**src/rtl/branch_sequencer.sv**
```systemverilog
// Branch execution sequencer for the multi-cycle MIPS datapath: decodes the branch
// opcode, steps the ALU through target and compare, and counts taken branches.
//
//   state   | meaning
//   --------+-----------------------------------------------------------
//   IDLE    | waiting for start; all strobes low
//   TARGET  | ALU computes PC + (offset << 2) into ALUOut
//   COMPARE | ALU subtracts A - B; conditional PC write from ALUOut
//   DONE    | one-cycle done pulse, then back to IDLE
module branch_sequencer (
  input  logic        clk,
  input  logic        reset,
  input  logic        start,
  input  logic [5:0]  opcode,
  input  logic        abort,
  input  logic        cond_in,
  output logic [1:0]  branch_ctrl,
  output logic        alu_src_a,
  output logic [1:0]  alu_src_b,
  output logic [2:0]  alu_op,
  output logic        aluout_write,
  output logic [1:0]  pc_source,
  output logic        pc_write_cond,
  output logic        busy,
  output logic        done,
  output logic        illegal,
  output logic [15:0] taken_count
);

  typedef enum logic [1:0] {IDLE, TARGET, COMPARE, DONE} seqState;

  seqState state, nextState;
  logic       opLegal;
  logic [1:0] opCtrl;
  logic       acceptStart;

  always_comb begin
    opLegal = 1'b1;
    opCtrl  = 2'b00;
    case (opcode)
      6'h04:   opCtrl = 2'b00;
      6'h07:   opCtrl = 2'b01;
      6'h06:   opCtrl = 2'b10;
      6'h05:   opCtrl = 2'b11;
      default: opLegal = 1'b0;
    endcase
  end

  // abort outranks start, so a start coinciding with abort is simply not taken
  assign acceptStart = (state == IDLE) && start && !abort;

  always_comb begin
    nextState     = state;
    alu_src_a     = 1'b0;
    alu_src_b     = 2'b00;
    alu_op        = 3'b000;
    aluout_write  = 1'b0;
    pc_source     = 2'b00;
    pc_write_cond = 1'b0;
    busy          = 1'b0;
    done          = 1'b0;
    case (state)
      IDLE: begin
        if (start) nextState = opLegal ? TARGET : DONE;
      end
      TARGET: begin
        alu_src_b    = 2'b11;
        alu_op       = 3'b001;
        aluout_write = 1'b1;
        busy         = 1'b1;
        nextState    = COMPARE;
      end
      COMPARE: begin
        alu_src_a     = 1'b1;
        alu_op        = 3'b010;
        pc_source     = 2'b01;
        pc_write_cond = 1'b1;
        busy          = 1'b1;
        nextState     = DONE;
      end
      DONE: begin
        busy      = 1'b1;
        done      = 1'b1;
        nextState = IDLE;
      end
      default: nextState = IDLE;
    endcase
    if (abort) nextState = IDLE;
  end

  always_ff @(posedge clk or posedge reset) begin
    if (reset) state <= IDLE;
    else       state <= nextState;
  end

  // The PC write in COMPARE still lands when abort is sampled there, so the
  // taken count follows the same edge regardless of abort.
  always_ff @(posedge clk or posedge reset) begin
    if (reset) begin
      branch_ctrl <= 2'b00;
      illegal     <= 1'b0;
      taken_count <= 16'h0000;
    end else begin
      if (acceptStart) begin
        illegal <= !opLegal;
        if (opLegal) branch_ctrl <= opCtrl;
      end
      if (state == COMPARE && cond_in && taken_count != 16'hFFFF)
        taken_count <= taken_count + 16'd1;
    end
  end

endmodule

```
**config.mk**
```make
export PLATFORM = asap7
export DESIGN_NAME = branch_sequencer
export DESIGN_NICKNAME = d
export VERILOG_FILES = /design/src/rtl/branch_sequencer.sv
export SDC_FILE = /design/constraint.sdc
export NUM_CORES = 1
export LEC_CHECK = 0
export ABC_AREA = 1
export BUFFER_PORTS_ARGS = -buffer_cell BUFx2_ASAP7_75t_R
export CAP_MARGIN = 40
export CORE_MARGIN = 1
export CORE_UTILIZATION = 54
export CORNER = TC
export DETAILED_ROUTE_END_ITERATION = 7
export PLACE_DENSITY = 0.86
export SYNTH_ARGS = -nofsm -noshare
export SYNTH_HDL_FRONTEND = slang
export SYNTH_SLANG_ARGS = --single-unit
```
**constraint.sdc**
```tcl
# times in ps, capacitances in fF
create_clock -name clk -period 295 [get_ports clk]
set_input_delay 29.5 -clock clk [delete_from_list [all_inputs] [get_ports clk]]
set_output_delay 29.5 -clock clk [all_outputs]
set_load 1 [all_outputs]
```
**asap7_excerpts/config.mk**
```make
# Excerpt of asap7/config.mk
# A value set with ?= is a default, which the design's own settings replace.
export DONT_USE_CELLS          = *x1p*_ASAP7* *xp*_ASAP7*
export DONT_USE_CELLS          += SDF* ICG*
export IO_PLACER_H             ?= M4
export IO_PLACER_V             ?= M5
export PLACE_DENSITY ?= 0.60
export MIN_ROUTING_LAYER       ?= M2
export MIN_CLK_ROUTING_LAYER   ?= M4
export MAX_ROUTING_LAYER       ?= M7
```
**asap7_excerpts/tech.lef**
```lef
# Excerpt of asap7/lef/asap7_tech_1x_201209.lef
LAYER M1
  TYPE ROUTING ;
  DIRECTION VERTICAL ;
  PITCH 0.036 ;
  WIDTH 0.018 ;
END M1
LAYER M2
  TYPE ROUTING ;
  DIRECTION HORIZONTAL ;
  WIDTH 0.018 ;
  PITCH 0.045 0.036 ;
END M2
LAYER M3
  TYPE ROUTING ;
  DIRECTION VERTICAL ;
  PITCH 0.036 ;
  WIDTH 0.018 ;
END M3
LAYER M4
  TYPE ROUTING ;
  DIRECTION HORIZONTAL ;
  PITCH 0.048 ;
  WIDTH 0.024 ;
END M4
LAYER M5
  TYPE ROUTING ;
  DIRECTION VERTICAL ;
  PITCH 0.048 ;
  WIDTH 0.024 ;
END M5
LAYER M6
  TYPE ROUTING ;
  DIRECTION HORIZONTAL ;
  PITCH 0.064 ;
  WIDTH 0.032 ;
END M6
LAYER M7
  TYPE ROUTING ;
  DIRECTION VERTICAL ;
  PITCH 0.064 ;
  WIDTH 0.032 ;
  TYPE ROUTING ;
  DIRECTION VERTICAL ;
END M7
# Excerpt of asap7/lef/asap7sc7p5t_28_R_1x_220121a.lef
SITE asap7sc7p5t
  CLASS CORE ;
  SIZE 0.054 BY 0.270 ;
END asap7sc7p5t
```
**asap7_excerpts/setRC.tcl**
```tcl
# Excerpt of asap7/setRC.tcl
# Resistance in kohm and capacitance in fF, per um of wire. Final timing uses extracted values instead.
set_layer_rc -layer M2 -resistance 4.62311E-02 -capacitance 1.84542E-01
set_layer_rc -layer M3 -resistance 3.63251E-02 -capacitance 1.53955E-01
set_layer_rc -layer M4 -resistance 2.03083E-02 -capacitance 1.89434E-01
set_layer_rc -layer M5 -resistance 1.93005E-02 -capacitance 1.71593E-01
set_layer_rc -layer M6 -resistance 1.18619E-02 -capacitance 1.76146E-01
set_layer_rc -layer M7 -resistance 1.25311E-02 -capacitance 1.47030E-01
set_wire_rc -signal -resistance 3.23151E-02 -capacitance 1.73323E-01
set_wire_rc -clock -resistance 5.13971E-02 -capacitance 1.44549E-01
```
**asap7_excerpts/cells.lib**
```liberty
/* Excerpt of the cell library that the flow read, with its values unchanged. Cells: for some kinds
   of gate, the type with the most total area after synthesis of the first run. Some cells of the
   worst setup path after synthesis of the first run are included. Some of that path's arcs have
   their delay table, in full. Of an arc's conditions, only those that set its delay on the path are
   kept. Further tables are examples, with their first few index points only. Units and nominal
   conditions, the same in each file, are given once. Other cells, attributes and tables are
   omitted. */
/* asap7/lib/NLDM/asap7sc7p5t_AO_RVT_TT_nldm_211120.lib.gz */
library (asap7sc7p5t_AO_RVT_TT_nldm_211120) {
  delay_model : table_lookup;
  capacitive_load_unit (1,ff);
  leakage_power_unit : "1pW";
  time_unit : "1ps";
  voltage_unit : "1V";
  nom_temperature : 25;
  nom_voltage : 0.7;
  operating_conditions (PVT_0P7V_25C) {
    process : 1;
    temperature : 25;
    voltage : 0.7;
  }
  lu_table_template (delay_template_7x7_x1) {
    variable_1 : input_net_transition;
    variable_2 : total_output_net_capacitance;
  }
  cell (AOI21x1_ASAP7_75t_R) {
    area : 0.11664;
    pin (Y) {
      direction : output;
      function : "(!A1 * !B) + (!A2 * !B)";
      timing () {
        related_pin : "B";
        timing_sense : negative_unate;
        timing_type : combinational;
        when : "(A1 * !A2)";
        cell_rise (delay_template_7x7_x1) {
          index_1 ("5, 10, 20, 40, 80, 160, 320");
          index_2 ("0.36, 0.72, 1.44, 2.88, 5.76, 11.52, 23.04");
          values ( \
            "8.80199, 10.2761, 13.1697, 18.8431, 30.0584, 52.3643, 96.8933", \
            "10.3047, 11.7541, 14.7002, 20.4118, 31.6265, 53.9589, 98.4339", \
            "13.0771, 14.8806, 17.9231, 23.5692, 34.8207, 57.2122, 101.641", \
            "16.8376, 19.17, 23.2923, 30.0869, 41.5055, 63.7484, 108.211", \
            "21.7051, 24.8988, 30.3837, 39.5375, 54.1464, 77.5279, 121.396", \
            "28.1571, 32.4026, 39.7459, 52.1511, 71.3536, 102.296, 149.052", \
            "36.7224, 42.3474, 52.0501, 68.4358, 94.4841, 135.466, 197.9" \
          );
        }
      }
    }
    pin (A1) {
      direction : input;
      capacitance : 1.11252;
    }
    pin (A2) {
      direction : input;
      capacitance : 0.963289;
    }
    pin (B) {
      direction : input;
      capacitance : 1.13437;
    }
  }
}
/* asap7/lib/NLDM/asap7sc7p5t_INVBUF_RVT_TT_nldm_220122.lib.gz */
library (asap7sc7p5t_INVBUF_RVT_TT_nldm_211120) {
  lu_table_template (delay_template_7x7_x1) {
    variable_1 : input_net_transition;
    variable_2 : total_output_net_capacitance;
  }
  cell (BUFx6f_ASAP7_75t_R) {
    area : 0.1458;
    pin (Y) {
      direction : output;
      function : "A";
      timing () {
        related_pin : "A";
        timing_sense : positive_unate;
        timing_type : combinational;
        cell_rise (delay_template_7x7_x1) {
          index_1 ("5, 10, 20, 40, 80, 160, 320");
          index_2 ("2.88, 5.76, 11.52, 23.04, 46.08, 92.16, 184.32");
          values ( \
            "14.6889, 17.1104, 21.3629, 29.3102, 44.8283, 75.684, 137.297", \
            "16.4199, 18.8364, 23.095, 31.0416, 46.5694, 77.4367, 139.047", \
            "19.7255, 22.1322, 26.3731, 34.3126, 49.7557, 80.5637, 142.182", \
            "24.7103, 27.1907, 31.4782, 39.4574, 54.9336, 85.8037, 147.427", \
            "31.5073, 34.1041, 38.4662, 46.4557, 61.9693, 92.7839, 154.335", \
            "40.4254, 43.3018, 47.886, 55.9021, 71.342, 102.21, 164.215", \
            "51.7087, 55.0676, 60.1395, 68.4044, 83.7605, 114.497, 176.085" \
          );
        }
      }
    }
    pin (A) {
      direction : input;
      capacitance : 1.20287;
    }
  }
  cell (INVx1_ASAP7_75t_R) {
    area : 0.04374;
    leakage_power () {
      value : 51.1588;
    }
    pin (Y) {
      direction : output;
      function : "!A";
    }
    pin (A) {
      direction : input;
      capacitance : 0.619928;
    }
  }
  cell (INVx3_ASAP7_75t_R) {
    area : 0.0729;
    pin (Y) {
      direction : output;
      function : "!A";
      timing () {
        related_pin : "A";
        timing_sense : negative_unate;
        timing_type : combinational;
        cell_rise (delay_template_7x7_x1) {
          index_1 ("5, 10, 20, 40, 80, 160, 320");
          index_2 ("1.44, 2.88, 5.76, 11.52, 23.04, 46.08, 92.16");
          values ( \
            "5.67439, 7.67368, 11.4875, 19.1466, 34.3457, 64.7798, 125.608", \
            "7.34111, 9.49277, 13.3293, 20.9663, 36.239, 66.6244, 127.381", \
            "9.74644, 12.6132, 17.0909, 24.6852, 39.9343, 70.3694, 131.102", \
            "12.9711, 17.0825, 23.2044, 32.3012, 47.6313, 77.7937, 138.528", \
            "17.4145, 23.0968, 31.5099, 44.1466, 62.6598, 93.1157, 153.597", \
            "23.4806, 31.1677, 43.0006, 60.4669, 86.3194, 123.729, 184.515", \
            "31.9777, 42.3692, 58.5089, 82.7628, 118.345, 170.344, 244.917" \
          );
        }
      }
    }
    pin (A) {
      direction : input;
      capacitance : 1.76686;
    }
  }
}
/* asap7/lib/NLDM/asap7sc7p5t_SEQ_RVT_TT_nldm_220123.lib */
library (asap7sc7p5t_SEQ_RVT_TT_nldm_220123) {
  power_lut_template (passive_power_template_7x1) {
    variable_1 : input_transition_time;
  }
  cell (DFFASRHQNx1_ASAP7_75t_R) {
    area : 0.37908;
    leakage_power () {
      value : 288.555;
    }
    pin (QN) {
      direction : output;
      function : "IQN";
    }
    pin (CLK) {
      direction : input;
      capacitance : 0.462899;
      internal_power () {
        when : "(!D * !RESETN * !SETN * !QN)";
        rise_power (passive_power_template_7x1) {
          index_1 ("5, 10, 20");
          values ( \
            "0.267014, 0.264108, 0.259228" \
          );
        }
      }
    }
    pin (D) {
      direction : input;
      capacitance : 0.561679;
    }
    pin (RESETN) {
      direction : input;
      capacitance : 0.73979;
    }
    pin (SETN) {
      direction : input;
      capacitance : 1.07945;
    }
    ff (IQN,IQNN) {
      clear : "!SETN";
      clocked_on : "CLK";
      next_state : "!D";
      preset : "!RESETN";
    }
  }
}
/* asap7/lib/NLDM/asap7sc7p5t_SIMPLE_RVT_TT_nldm_211120.lib.gz */
library (asap7sc7p5t_SIMPLE_RVT_TT_nldm_211120) {
  power_lut_template (power_template_7x7_x1) {
    variable_1 : input_transition_time;
    variable_2 : total_output_net_capacitance;
  }
  cell (NAND2x1_ASAP7_75t_R) {
    area : 0.08748;
    leakage_power () {
      value : 91.2355;
    }
    pin (Y) {
      direction : output;
      function : "(!A) + (!B)";
      internal_power () {
        related_pin : "B";
        rise_power (power_template_7x7_x1) {
          index_1 ("5, 10");
          index_2 ("0.72, 1.44, 2.88");
          values ( \
            "0.193895, 0.201608, 0.207855", \
            "0.186267, 0.19231, 0.1993" \
          );
        }
      }
    }
    pin (A) {
      direction : input;
      capacitance : 0.990183;
    }
    pin (B) {
      direction : input;
      capacitance : 0.990331;
    }
  }
  cell (NOR2x1_ASAP7_75t_R) {
    area : 0.08748;
    leakage_power () {
      value : 82.0628;
    }
    pin (Y) {
      direction : output;
      function : "(!A * !B)";
    }
    pin (A) {
      direction : input;
      capacitance : 1.00136;
    }
    pin (B) {
      direction : input;
      capacitance : 1.01718;
    }
  }
  cell (XOR2x2_ASAP7_75t_R) {
    area : 0.16038;
    leakage_power () {
      value : 239.295;
    }
    pin (Y) {
      direction : output;
      function : "(A * !B) + (!A * B)";
    }
    pin (A) {
      direction : input;
      capacitance : 0.920837;
    }
    pin (B) {
      direction : input;
      capacitance : 0.972031;
    }
  }
}
```
; ---- Yosys cells after proc, flatten, opt, wreduce, memory -nomap -nowiden
; Cells that the tools add are included.
; W data, S select, Z words.
[word_totals]
regBits = 21
latchBits = 0
ramBits = 0
romBits = 0
in_bits = 11
out_inout_bits = 31
elab_cells = 37
mem_count = 0
[op_classes]
addsub = 1
n_mul = 0
n_div = 0
n_lt_le_gt_ge = 0
n_eq_ne = 9
shifts = 0
n_mux = 13
bitwise = 0
reduce_logical = 10
[op_table]
columns = cell, n
row1 = $eq A6 B3 Y1 const B, 4
row2 = $add A16 B1 Y16 const B, 1
row3 = $ne A16 B16 Y1 const B, 1
row4 = $mux W2, 4
row5 = $pmux W2 S4, 1
row6 = $mux W1, 6
row7 = $pmux W2 S3, 1
row8 = $eq A2 B2 Y1 const B, 2
row9 = $logic_and A1 B1 Y1, 4
row10 = $pmux W2 S2, 1
row11 = $reduce_or A4 Y1, 1
row12 = $ne A3 B3 Y1 const B, 1
row13 = $reduce_or A3 Y1, 1
row14 = $eq A2 B1 Y1 const B, 1
row15 = $logic_not A1 Y1, 2
row16 = $logic_not A2 Y1, 1
row17 = $reduce_and A2 Y1, 1

; ---- Logic depth before layout (Yosys ltp)
; Gate-level depths: netlist of the first run.
[depth]
ltp_word = 7
mapped_depth = 7

; ---- Least setup slack after synthesis of the first run
; OpenSTA, ideal clock, no wires.
[synth_timing]
kind = register to register
start = reg state[1]
end = reg taken_count[1]
setup_ps = 25.8
arrival_ps = 225.6
t_required_ps = 269.2
path_slack_ps = 43.6
stages_incl_launch_ff = 8
n_path_buf = 1
period_less_slack_ps = 251.4
path_cell_list = DFFASRHQNx1 > INVx3 > AND3x1 > INVx1 > AOI21x1 > BUFx6f > NAND2x1 > AOI21x1
[synth_between]
elab_chain_cells = 3
[synth_rtl]
columns = item, line
row1 = from (decl), 32  ; seqState state, nextState;
row2 = from (signal assigned), 93  ; else state <= nextState;
row3 = $eq A2 B2 Y1, 108  ; if (state == COMPARE && cond_in && taken_count != 16'hFFFF)
row4 = $logic_and A1 B1 Y1 (2 in a row), 108
row5 = to (signal assigned), 109  ; taken_count <= taken_count + 16'd1;
row6 = to (decl), 27  ; output logic [15:0] taken_count
; Every way passes these cells.
; A chain may end at the register's enable or synchronous reset.

; ---- Worst setup path in the final report of the first run
[layout_timing]
start = reg taken_count[3]
end = reg taken_count[10]
[layout_between]
elab_chain_cells = 2
[layout_rtl]
columns = item
row1 = branches (longest 2 deep; another with $add A16 B1 Y16)
; Parallel ways; which one is timed is not known.

; ---- The excerpt's cells in the synthesized netlist of the first run
[synth_cells_by_type]
columns = lib_cell, n, total_area_um2
row1 = DFFASRHQNx1, 21, 7.961
row2 = NAND2x1, 26, 2.274
row3 = NOR2x1, 23, 2.012
row4 = XOR2x2, 11, 1.764
row5 = INVx1, 26, 1.137
row6 = AOI21x1, 4, 0.467
row7 = BUFx6f, 1, 0.146
row8 = INVx3, 1, 0.073
row9 = types not in the excerpt (19), 53, 5.526
row10 = all cells, 166, 21.360

; ---- Cell delays on the worst setup path before layout of the first run
; OpenSTA, ideal clock, no wires.
[synth_path_start]
kind = register to register
launch_clk_at_ps = 0.0
[synth_path_arcs]
columns = lib_cell, arc, edge_in_out, input_transition_ps, output_load_fF, arc_delay_ps
row1 = DFFASRHQNx1, CLK -> QN, rise -> fall, 0.0, 3.72, 69.4
row2 = INVx3, A -> Y, fall -> rise, 43.5, 2.13, 15.4
row3 = AND3x1, A -> Y, rise -> rise, 17.4, 1.72, 30.3
row4 = INVx1, A -> Y, rise -> fall, 22.0, 4.15, 23.2
row5 = AOI21x1, B -> Y, fall -> rise, 31.3, 4.25, 32.7
row6 = BUFx6f, A -> Y, rise -> rise, 46.2, 10.41, 31.7
row7 = NAND2x1, B -> Y, rise -> fall, 20.4, 0.96, 11.3
row8 = AOI21x1, A2 -> Y, fall -> rise, 12.8, 0.56, 11.7
[synth_path_end]
arrival_ps = 225.6
t_required_ps = 269.2
path_slack_ps = 43.6

==> out/qor.csv, run 1 <==
metric;value;unit
status;complete, no violations;
Mapped Avg Cell Area;0.129;sq um
Sequential cell area;7.96;sq um
clock root buffer;BUFx2;
cell area power density;11800;nW/um^2
minimum clock period;270;ps
Placement Setup Slack;30.0;ps
largest area contributor in the netlist;DFFASRHQNx1;
CP max stage delay;81;ps
fillers;214;
Global Route M4 Usage;2.38;%
Final Hold Fails;0;
Post-Synthesis Cells;166;
Slew @ Worst Pin;178;ps
global-route wire length before repair;601;um
largest net degree at the start of global routing;22;
Commonest cells post-synth;26 x INVx1, 26 x NAND2x1, 23 x NOR2x1, 21 x DFFASRHQNx1, 11 x XOR2x2;
cell mode on critical path;NOR2x2;
Die H;8.29;um
setup TNS;0;ps
Routed wire per std cell;1.31;um
worst vdd ir;3900;uV
post-synthesis sequential element count;21;
M3 Use GR;14.3;%
Remaining Overflow, GRT;0;
yosys warns;1;
Final Setup Violations;0;
WL final;362;um
clk slew on worst S/H paths;38;ps
Cell Chain, Critical Path;NOR2x2 -> NAND2x2 -> NOR2x2 -> AOI21x1 -> BUFx6f -> OAI21x1 -> NAND2x1;
CP Buf/Inv Count;1;
M2 usage;13.6;%
First-pass DRT Iterations;3;
top post-synthesis cells by area;DFFASRHQNx1 37%, NAND2x1 11%, NOR2x1 9.4%;
clk sinks;21;
Pleak;0.0204;uW
Worst Hold Class;in -> reg;
non-filler cells, final;276;
Crit-path slowest cell;DFFASRHQNx1;
Required @ worst endpoint;328;ps
Starting Density;57.9;%
Seq/Total Area, Yosys;37.3;%
nature of the critical path startpoint;register;
share of the synthesized area in the top cell type;37.3;%
via count;1508;
clk_skew;4.43;ps
Main synth FF type;DFFASRHQNx1;
Worst Path Max Fanout;8;
gp weighted congestion;0.481;
Final Max Slew Viols;0;
Placed Area;26.5;sq um
Multi-input gate area;11.3;sq um
Final HPWL DP;302;um
GRT Resource Usage Total;6.85;%
Design Area, Final;27.1;sq um
Clock Latency Late Sink;49;ps
clk buf depth;2;
total core area;36.9;sq um
Critical Path Sink Type;register;
vias in the first global route;1444;
share of cells above drive strength 1;36.6;%
placed insts;270;
CTS tree;done;
H-tree levels;1;
vias per inst;5.46;
Area Overhead vs Synth;26.8;%
Setup Fix Bufs, Post-CTS;0;
# nets final;244;
Worst Setup Path Type;reg -> reg;
Post-CTS Resized;0;
FP Rows;22;
hold path cells;3;
# DRC;0;
r2r worst-path depth;7;
# diodes;0;
Post-synth ARST share;100;%
Die X;8.29;um
CP arrival;303;ps
max cap viols;0;
Final Worst Setup Slack;25.0;ps
maximum clock rate;3700;MHz
fin crit share;91.5;%
distinct cell type count of the synthesized netlist;27;
Crit path depth;7;
Ports;42;
DIE AREA;68.7;sq um
total CTS buffers;3;
delay-heaviest family, CP;simple AND/OR/NAND/NOR gates;
busiest layer in global routing;M3;
ANT nets after route;0;
initial drt markers;32;
PortBufs;39;
Worst slew margin;44.4;%
unrepaired setup endpoints after global routing;false;
Netlist Area Pre-Place;21.4;sq um
-- per-stage QoR --
stage,hold WS (ps),power [uW],util [%]
after floorplan,33.8,228,-
after global placement,54.5,269,71.9
after detailed placement,54.4,270,71.9
after CTS,0.137,320,73.2
after global routing,2.04,331,73.4
final,4.62,319,73.4
-- cells by family after synthesis --
family                 share of synthesized area (%)
buffers and inverters                           9.62
other                                          0.410
AND/OR/NAND/NOR                                 34.7
flip-flops                                      37.3
AO/OA/AOI/OAI                                   9.01
XOR/XNOR                                        9.01
-- registers in the layout, indices dropped and copies added (netlist names) --
name         flops
taken_count     16
branch_ctrl      2
state            2
illegal          1
-- routing by layer --
metal / part of all wire (%) / wire length, um
M6: 0 / 0
M2: 36 / 131
M7: 0 / 0
M5: 6.9 / 25
M3: 49 / 177
M4: 7.7 / 28
-- where the power goes --
group / internal, uW / switching, uW / total [uW]
sequential: 94.1 / 23.6 / 118
combinational: 68.6 / 80.9 / 150
clock: 24.7 / 27.2 / 52.0
-- final timing paths --
kind / start / endpoint / slack [ps]
worst max-delay path: taken_count[3] / taken_count[10] / 25
worst min register to register: taken_count[1] / taken_count[1] / 66
worst min-delay path: opcode[1] / branch_ctrl[1] / 5
max in group asynchronous: reset / taken_count[1] / 245
worst max register to register: taken_count[3] / taken_count[10] / 25
min in group asynchronous: reset / taken_count[15] / 19
-- layout make-up --
cell class                      instances  area share [%]
Multi-Input combinational cell        105            41.6
Sequential cell                        21            29.4
Timing Repair Buffer                   50            14.2
Inverter                               29            4.90
Tap cell                               44            4.74
Tie cell                               23            3.71
Clock buffer                            4            1.56
-- cells in the final DEF, fill, tap and decap left out, drive strengths merged --
cell type  count
NOR3           4
OA211          1
INV           29
AND3           3
XOR2          11
NOR2          26
NAND2         28
DFFASRHQN     21
AO21           1
XNOR2          1
AND2           7
TIELO          2
OA21           2
AOI21          4
OR3            3
OR4            1
AND4           1
OR2            1
NAND3          2
TIEHI         21
BUF           54
OAI21          9
-- worst reg2reg max path, delay by kind of cell, from the launching register on --
kind | cells | stage delay (ps)
DFF | 1 | 81
AOI/OAI and AO/OA | 2 | 53
and+or+nand+nor | 4 | 86
buffers and inverters | 1 | 34
-- timing repair --
item,in CTS,in global routing
hold endpoints to repair,1,1
hold buffers,1,1
setup endpoints to repair,0,0
Note: power is estimated with default switching activity, not from simulation.
==> inputs of run 2 (changes only) <==
--- a/config.mk
+++ b/config.mk
@@ -5,14 +5,15 @@
 export SDC_FILE = /design/constraint.sdc
 export NUM_CORES = 1
 export LEC_CHECK = 0
-export ABC_AREA = 1
 export BUFFER_PORTS_ARGS = -buffer_cell BUFx2_ASAP7_75t_R
 export CAP_MARGIN = 40
 export CORE_MARGIN = 1
-export CORE_UTILIZATION = 54
+export CORE_UTILIZATION = 52
 export CORNER = TC
 export DETAILED_ROUTE_END_ITERATION = 7
+export MAX_ROUTING_LAYER = M5
 export PLACE_DENSITY = 0.86
+export SETUP_SLACK_MARGIN = 5.0
 export SYNTH_ARGS = -nofsm -noshare
 export SYNTH_HDL_FRONTEND = slang
 export SYNTH_SLANG_ARGS = --single-unit
==> out/qor.csv, run 2 <==
metric;value;unit;change
# diodes;0;;unchanged
commonest non-fill, non-tap cell in the layout;BUFx2;;unchanged
Netlist Area Pre-Place;17.5;sq um;was 21.4 sq um
total CTS buffers;3;;unchanged
max cap viols;0;;unchanged
status;complete, no violations;;unchanged
Seq/Total Area, Yosys;45.4;%;was 37.3%
Routed wire per std cell;1.45;um;was 1.31 um
WL final;340;um;was 362 um
worst hold start;opcode[0];;was opcode[1]
Post-CTS Resized;0;;unchanged
largest area contributor in the netlist;DFFASRHQNx1;;unchanged
share of cells above drive strength 1;37.5;%;was 36.6%
clk buf depth;2;;unchanged
# nets final;204;;was 244
Die H;7.81;um;was 8.29 um
switch share;34.3;%;was 41.3%
initial drt markers;29;;was 32
fillers;167;;was 214
largest net degree at the start of global routing;22;;unchanged
reg2reg setup slack;19;ps;was 25 ps
Commonest cells post-synth;30 x INVx1, 21 x DFFASRHQNx1, 12 x XNOR2x2, 10 x BUFx2, 10 x OR4x1;;was 26 x INVx1, 26 x NAND2x1, 23 x NOR2x1, 21 x DFFASRHQNx1, 11 x XOR2x2
clk sinks;21;;unchanged
Main synth FF type;DFFASRHQNx1;;unchanged
H-tree levels;1;;unchanged
Pint;206;uW;was 187 uW
FP Rows;21;;was 22
CTS tree;done;;unchanged
gp weighted congestion;0.573;;was 0.481
# DRC;0;;unchanged
Worst slew margin;44.2;%;was 44.4%
yosys warns;1;;unchanged
CP arrival;306;ps;was 303 ps
Mapped Avg Cell Area;0.137;sq um;was 0.129 sq um
clock root buffer;BUFx2;;unchanged
r2r worst-path depth;4;;was 7
clk slew on worst S/H paths;37;ps;was 38 ps
power share of the clock group;16.0;%;was 16.3%
most common cell in the synthesized netlist;INVx1;;
Logic pwr share;44.7;%;was 46.8%
via count;1316;;was 1508
Pleak;0.0155;uW;was 0.0204 uW
Multi-input gate area;7.44;sq um;was 11.3 sq um
Worst Path Max Fanout;4;;was 8
Required @ worst endpoint;325;ps;was 328 ps
vias in the first global route;1329;;was 1444
max reg flops;16;;unchanged
top post-synthesis cells by area;DFFASRHQNx1 45%, XNOR2x2 11%, INVx1 7.5%;;was DFFASRHQNx1 37%, NAND2x1 11%, NOR2x1 9.4%
Reg-to-Reg Start;taken_count[2];;was taken_count[3]
post-synthesis sequential element count;21;;unchanged
Worst Hold Class;in -> reg;;unchanged
P_sw;108;uW;was 132 uW
total core area;32.8;sq um;was 36.9 sq um
Reg power frac;39.2;%;was 36.9%
hold path cells;3;;unchanged
most frequent cells in the layout;43 x BUFx2, 30 x INVx1, 21 x DFFASRHQNx1, 21 x TIEHIx1, 12 x XNOR2x2;;was 44 x BUFx2, 26 x INVx1, 26 x NAND2x1, 23 x NOR2x1
Largest regs;taken_count x16, branch_ctrl x2, state x2;;unchanged
unrepaired setup endpoints after global routing;false;;unchanged
Ports;42;;unchanged
Worst Setup Path Type;reg -> reg;;unchanged
distinct cell type count of the synthesized netlist;25;;was 27
Starting Density;53.5;%;was 57.9%
clk_skew;4.41;ps;was 4.43 ps
First-pass DRT Iterations;2;;was 3
Final Hold Fails;0;;unchanged
ANT nets after route;0;;unchanged
Detail Route M3 WL;176;um;was 177 um
Post-synth ARST share;100;%;unchanged
Remaining Overflow, GRT;0;;unchanged
Sequential cell area;7.96;sq um;unchanged
Setup Fix Bufs, Post-CTS;0;;unchanged
M4 wire length;32;um;was 28 um
nature of the critical path startpoint;register;;unchanged
setup TNS;0;ps;unchanged
Final HPWL DP;286;um;was 302 um
Clock Latency Late Sink;47;ps;was 49 ps
Reg with most FFs;taken_count;;unchanged
maximum clock rate;3620;MHz;was 3700 MHz
share of the synthesized area in the top cell type;45.4;%;was 37.3%
minimum clock period;276;ps;was 270 ps
reg2reg end;taken_count[14];;was taken_count[10]
GRT Resource Usage Total;9.91;%;was 6.85%
cell area power density;13600;nW/um^2;was 11800 nW/um^2
DIE AREA;60.9;sq um;was 68.7 sq um
Die X;7.81;um;was 8.29 um
Post-Synthesis Cells;128;;was 166
global-route wire length before repair;582;um;was 601 um
Slew @ Worst Pin;179;ps;was 178 ps
hold-critical path endpoint;branch_ctrl[0];;was branch_ctrl[1]
Final Max Slew Viols;0;;unchanged
Final Setup Violations;0;;unchanged
Hold WS;9.00;ps;was 4.62 ps
Area Overhead vs Synth;31.6;%;was 26.8%
fin crit share;93.6;%;was 91.5%
vias per inst;5.62;;was 5.46
Critical Path Sink Type;register;;unchanged
worst vdd ir;8280;uV;was 3900 uV
PortBufs;39;;unchanged
M2 Wirelength;117;um;was 131 um
[run 2: cell count changes after synthesis, moves of 3 or more]
| cell | change |
|---|---|
| NOR2x1 | -17 |
| XOR2x2 | -11 |
| AOI21x1 | -3 |
| NOR2x2 | -3 |
| AND2x2 | -4 |
| AND3x1 | +4 |
| NAND2x1 | -24 |
| INVx1 | +4 |
| OR4x1 | +9 |
| OR5x1 | +4 |
| XNOR2x2 | +11 |
| OAI21x1 | -8 |
| NOR3x1 | -3 |
[run 2: power groups by stage]
stage               clock network [uW]  registers [uW]  logic, uW
finish                            50.4             123        140
global route                      53.6             125        148
CTS                               51.2             123        141
detailed placement                   0             126        140
global placement                     0             125        139
floorplan                            0             132       78.5
[run 2: cell families after synthesis]
| family | count (synthesis) | synth area share (%) |
|---|---|---|
| XOR/XNOR | 14 | 13.0 |
| AO/OA/AOI/OAI | 7 | 4.41 |
| AND/OR/NAND/NOR | 44 | 25.0 |
| other | 2 | 0.499 |
| buffers and inverters | 40 | 11.6 |
| flip-flops | 21 | 45.4 |
[run 2: metal layers]
metal | part of all wire [%] | global-route usage (%) | vias up
M6 | 0 | - | 0
M5 | 3.8 | 1.95 | 0
M4 | 9.4 | 3.26 | 19
M1 | - | - | 512
M3 | 52 | 16.8 | 85
M7 | 0 | - | -
M2 | 34 | 14.9 | 700
[run 2: how the worst max path moves through the flow]
stage | from | to | depth (start not counted)
after floorplan | taken_count[5] | taken_count[14] | 4
after CTS | taken_count[2] | taken_count[14] | 4
final | taken_count[2] | taken_count[14] | 4
after detailed placement | taken_count[2] | taken_count[14] | 4
after global placement | taken_count[2] | taken_count[14] | 4
after global routing | taken_count[2] | taken_count[14] | 4
[run 2: critical path, stage by stage (launching register included)]
cell         delay (ps)
DFFASRHQNx1          74
OR4x1                52
OR5x1                62
OR5x1                56
XNOR2x1              14
[run 2: through the flow]
| step | power [uW] | setup slack [ps] | cells | area (sq um) | utilization [%] |
|---|---|---|---|---|---|
| after global placement | 264 | 28.4 | 229 | 22.6 | 68.9 |
| after floorplan | 211 | 16.4 | 149 | 18.4 | - |
| final | 314 | 19.0 | 234 | 23.1 | 70.4 |
| after global routing | 326 | 14.4 | 234 | 23.1 | 70.4 |
| after CTS | 315 | 18.8 | 234 | 23.1 | 70.4 |
| after detailed placement | 266 | 19.7 | 229 | 22.6 | 68.9 |
[run 2: what timing repair did]
action,4_1_cts,5_1_grt
endpoints found under the hold margin,1,0
hold buffers,1,0
endpoints found under the setup margin,0,0
[run 2: final cells by class]
cell class / instances / area share (%)
clock buffers: 4 / 1.83
inverters: 30 / 5.69
multi-input cells: 65 / 32.2
flip-flops and latches: 21 / 34.5
well taps: 42 / 5.31
tie cells: 23 / 4.36
repair buffers: 49 / 16.1
==> inputs of run 3 (changes only) <==
--- a/config.mk
+++ b/config.mk
@@ -7,6 +7,7 @@
 export LEC_CHECK = 0
 export BUFFER_PORTS_ARGS = -buffer_cell BUFx2_ASAP7_75t_R
 export CAP_MARGIN = 40
+export CORE_ASPECT_RATIO = 1.25
 export CORE_MARGIN = 1
 export CORE_UTILIZATION = 52
 export CORNER = TC
==> out/qor.csv, run 3 (synthesis gave the netlist of run 2 again) <==
metric;value;unit;change
share of cells above drive strength 1;37.5;%;unchanged
commonest non-fill, non-tap cell in the layout;BUFx2;;unchanged
total CTS buffers;3;;unchanged
WL final;341;um;was 340 um
Final HPWL DP;283;um;was 286 um
Clock Latency Late Sink;47;ps;about the same
CP Buf/Inv Count;0;;unchanged
DIE AREA;61.1;sq um;was 60.9 sq um
Design Area, Final;23.1;sq um;about the same
Remaining Overflow, GRT;0;;unchanged
max cap viols;0;;unchanged
H-tree levels;1;;unchanged
Setup Fix Bufs, Post-CTS;0;;unchanged
Required @ worst endpoint;327;ps;was 325 ps
Hold WS;11.8;ps;was 9.00 ps
reg2reg setup slack;18;ps;was 19 ps
Die H;8.49;um;was 7.81 um
clk_skew;3.74;ps;was 4.41 ps
Post-CTS Resized;0;;unchanged
Final Setup Violations;0;;unchanged
# DRC;0;;unchanged
maximum clock rate;3610;MHz;was 3620 MHz
nature of the critical path startpoint;register;;unchanged
clk buf depth;2;;unchanged
Pleak;0.0153;uW;was 0.0155 uW
max reg flops;16;;unchanged
Worst Path Max Fanout;4;;unchanged
PortBufs;39;;unchanged
via count;1287;;was 1316
vias per inst;5.41;;was 5.62
# nets final;204;;unchanged
Slew @ Worst Pin;174;ps;was 179 ps
Worst Hold Class;in -> reg;;unchanged
fillers;171;;was 167
setup TNS;0;ps;unchanged
Worst Setup Path Type;reg -> reg;;unchanged
cts-stage hold buffer count;1;;unchanged
total core area;31.9;sq um;was 32.8 sq um
Ports;42;;unchanged
global-route wire length before repair;566;um;was 582 um
# diodes;0;;unchanged
Power, Total;303;uW;was 314 uW
cell area power density;13200;nW/um^2;was 13600 nW/um^2
Routed wire per std cell;1.43;um;was 1.45 um
Die X;7.19;um;was 7.81 um
Critical Path Sink Type;register;;unchanged
Starting Density;55.0;%;was 53.5%
worst vdd ir;8730;uV;was 8280 uV
Largest regs;taken_count x16, branch_ctrl x2, state x2;;unchanged
clock root buffer;BUFx2;;unchanged
clk sinks;21;;unchanged
Crit-path slowest cell;DFFASRHQNx1;;unchanged
First-pass DRT Iterations;2;;unchanged
CTS tree;done;;unchanged
Final Hold Fails;0;;unchanged
vias in the first global route;1335;;was 1329
fin crit share;93.9;%;was 93.6%
GRT Resource Usage Total;9.31;%;was 9.91%
Placed Area;22.7;sq um;was 22.6 sq um
FP Rows;23;;was 21
ANT nets after route;0;;unchanged
most frequent cells in the layout;44 x BUFx2, 30 x INVx1, 21 x DFFASRHQNx1, 21 x TIEHIx1, 12 x XNOR2x2;;was 43 x BUFx2, 30 x INVx1, 21 x DFFASRHQNx1, 21 x TIEHIx1, 12 x XNOR2x2
CP arrival;309;ps;was 306 ps
Final Max Slew Viols;0;;unchanged
initial drt markers;39;;was 29
Worst slew margin;45.6;%;was 44.2%
Area Overhead vs Synth;31.5;%;was 31.6%
CP max stage delay;76;ps;was 74 ps
minimum clock period;277;ps;was 276 ps
unrepaired setup endpoints after global routing;false;;unchanged
gp weighted congestion;0.580;;was 0.573
status;complete, no violations;;unchanged
largest net degree at the start of global routing;22;;unchanged
clk slew on worst S/H paths;35;ps;was 37 ps
Reg with most FFs;taken_count;;unchanged
Cell Chain, Critical Path;OR4x1 -> OR5x1 -> OR3x1 -> XNOR2x2;;was OR4x1 -> OR5x1 -> OR5x1 -> XNOR2x1
delay-heaviest family, CP;simple AND/OR/NAND/NOR gates;;unchanged
Layout Utilization;72.4;%;was 70.4%
==> run 3: stage by stage <==
step | worst slack (ps) | cells
after CTS | 19.3 | 238
after global placement | 27.3 | 233
after detailed placement | 21.3 | 233
after floorplan | 16.4 | 149
final | 18.0 | 238
after global routing | 13.5 | 238
==> run 3: path summary, 6_finish.rpt <==
path,startpoint,endpoint,cells past startpoint
max in group asynchronous,reset,taken_count[1],2
worst min register to register,branch_ctrl[1],branch_ctrl[1],1
worst max-delay path,taken_count[2],taken_count[6],4
min in group asynchronous,reset,branch_ctrl[0],2
worst min-delay path,opcode[0],branch_ctrl[0],3
worst max register to register,taken_count[2],taken_count[6],4
==> run 3: power breakdown <==
part / total, uW / leakage (uW) / switching [uW] / internal [uW]
Clock: 39.2 / 0.000273 / 25.3 / 13.9
Combinational: 141 / 0.0112 / 66.0 / 75.4
Sequential: 123 / 0.00381 / 16.7 / 106
==> run 3: cell type report <==
class	instances	area [sq um]	area share [%]
tie	23	1.01	4.36
multi-input combinational	65	7.44	32.3
tap	46	1.34	5.82
timing repair buffer	49	3.70	16.1
inverter	30	1.31	5.69
clock buffer	4	0.292	1.27
sequential	21	7.96	34.5
==> run 3: layer usage <==
metal  GRT usage, %  vias up  routed length (um)  part of all wire [%]
M7                -        -                   0                     0
M6                -        0                   0                     0
M5             1.92        0                  12                   3.5
M4             2.99       17                  38                    11
M3             15.9       87                 179                    52
M2             13.9      672                 109                    32
M1                -      511                   -                     -
==> run 3: worst reg2reg max path, stage delays in order, from the launching register on <==
cell	delay [ps]
DFFASRHQNx1	76
OR4x1	52
OR5x1	64
OR3x1	39
XNOR2x2	31
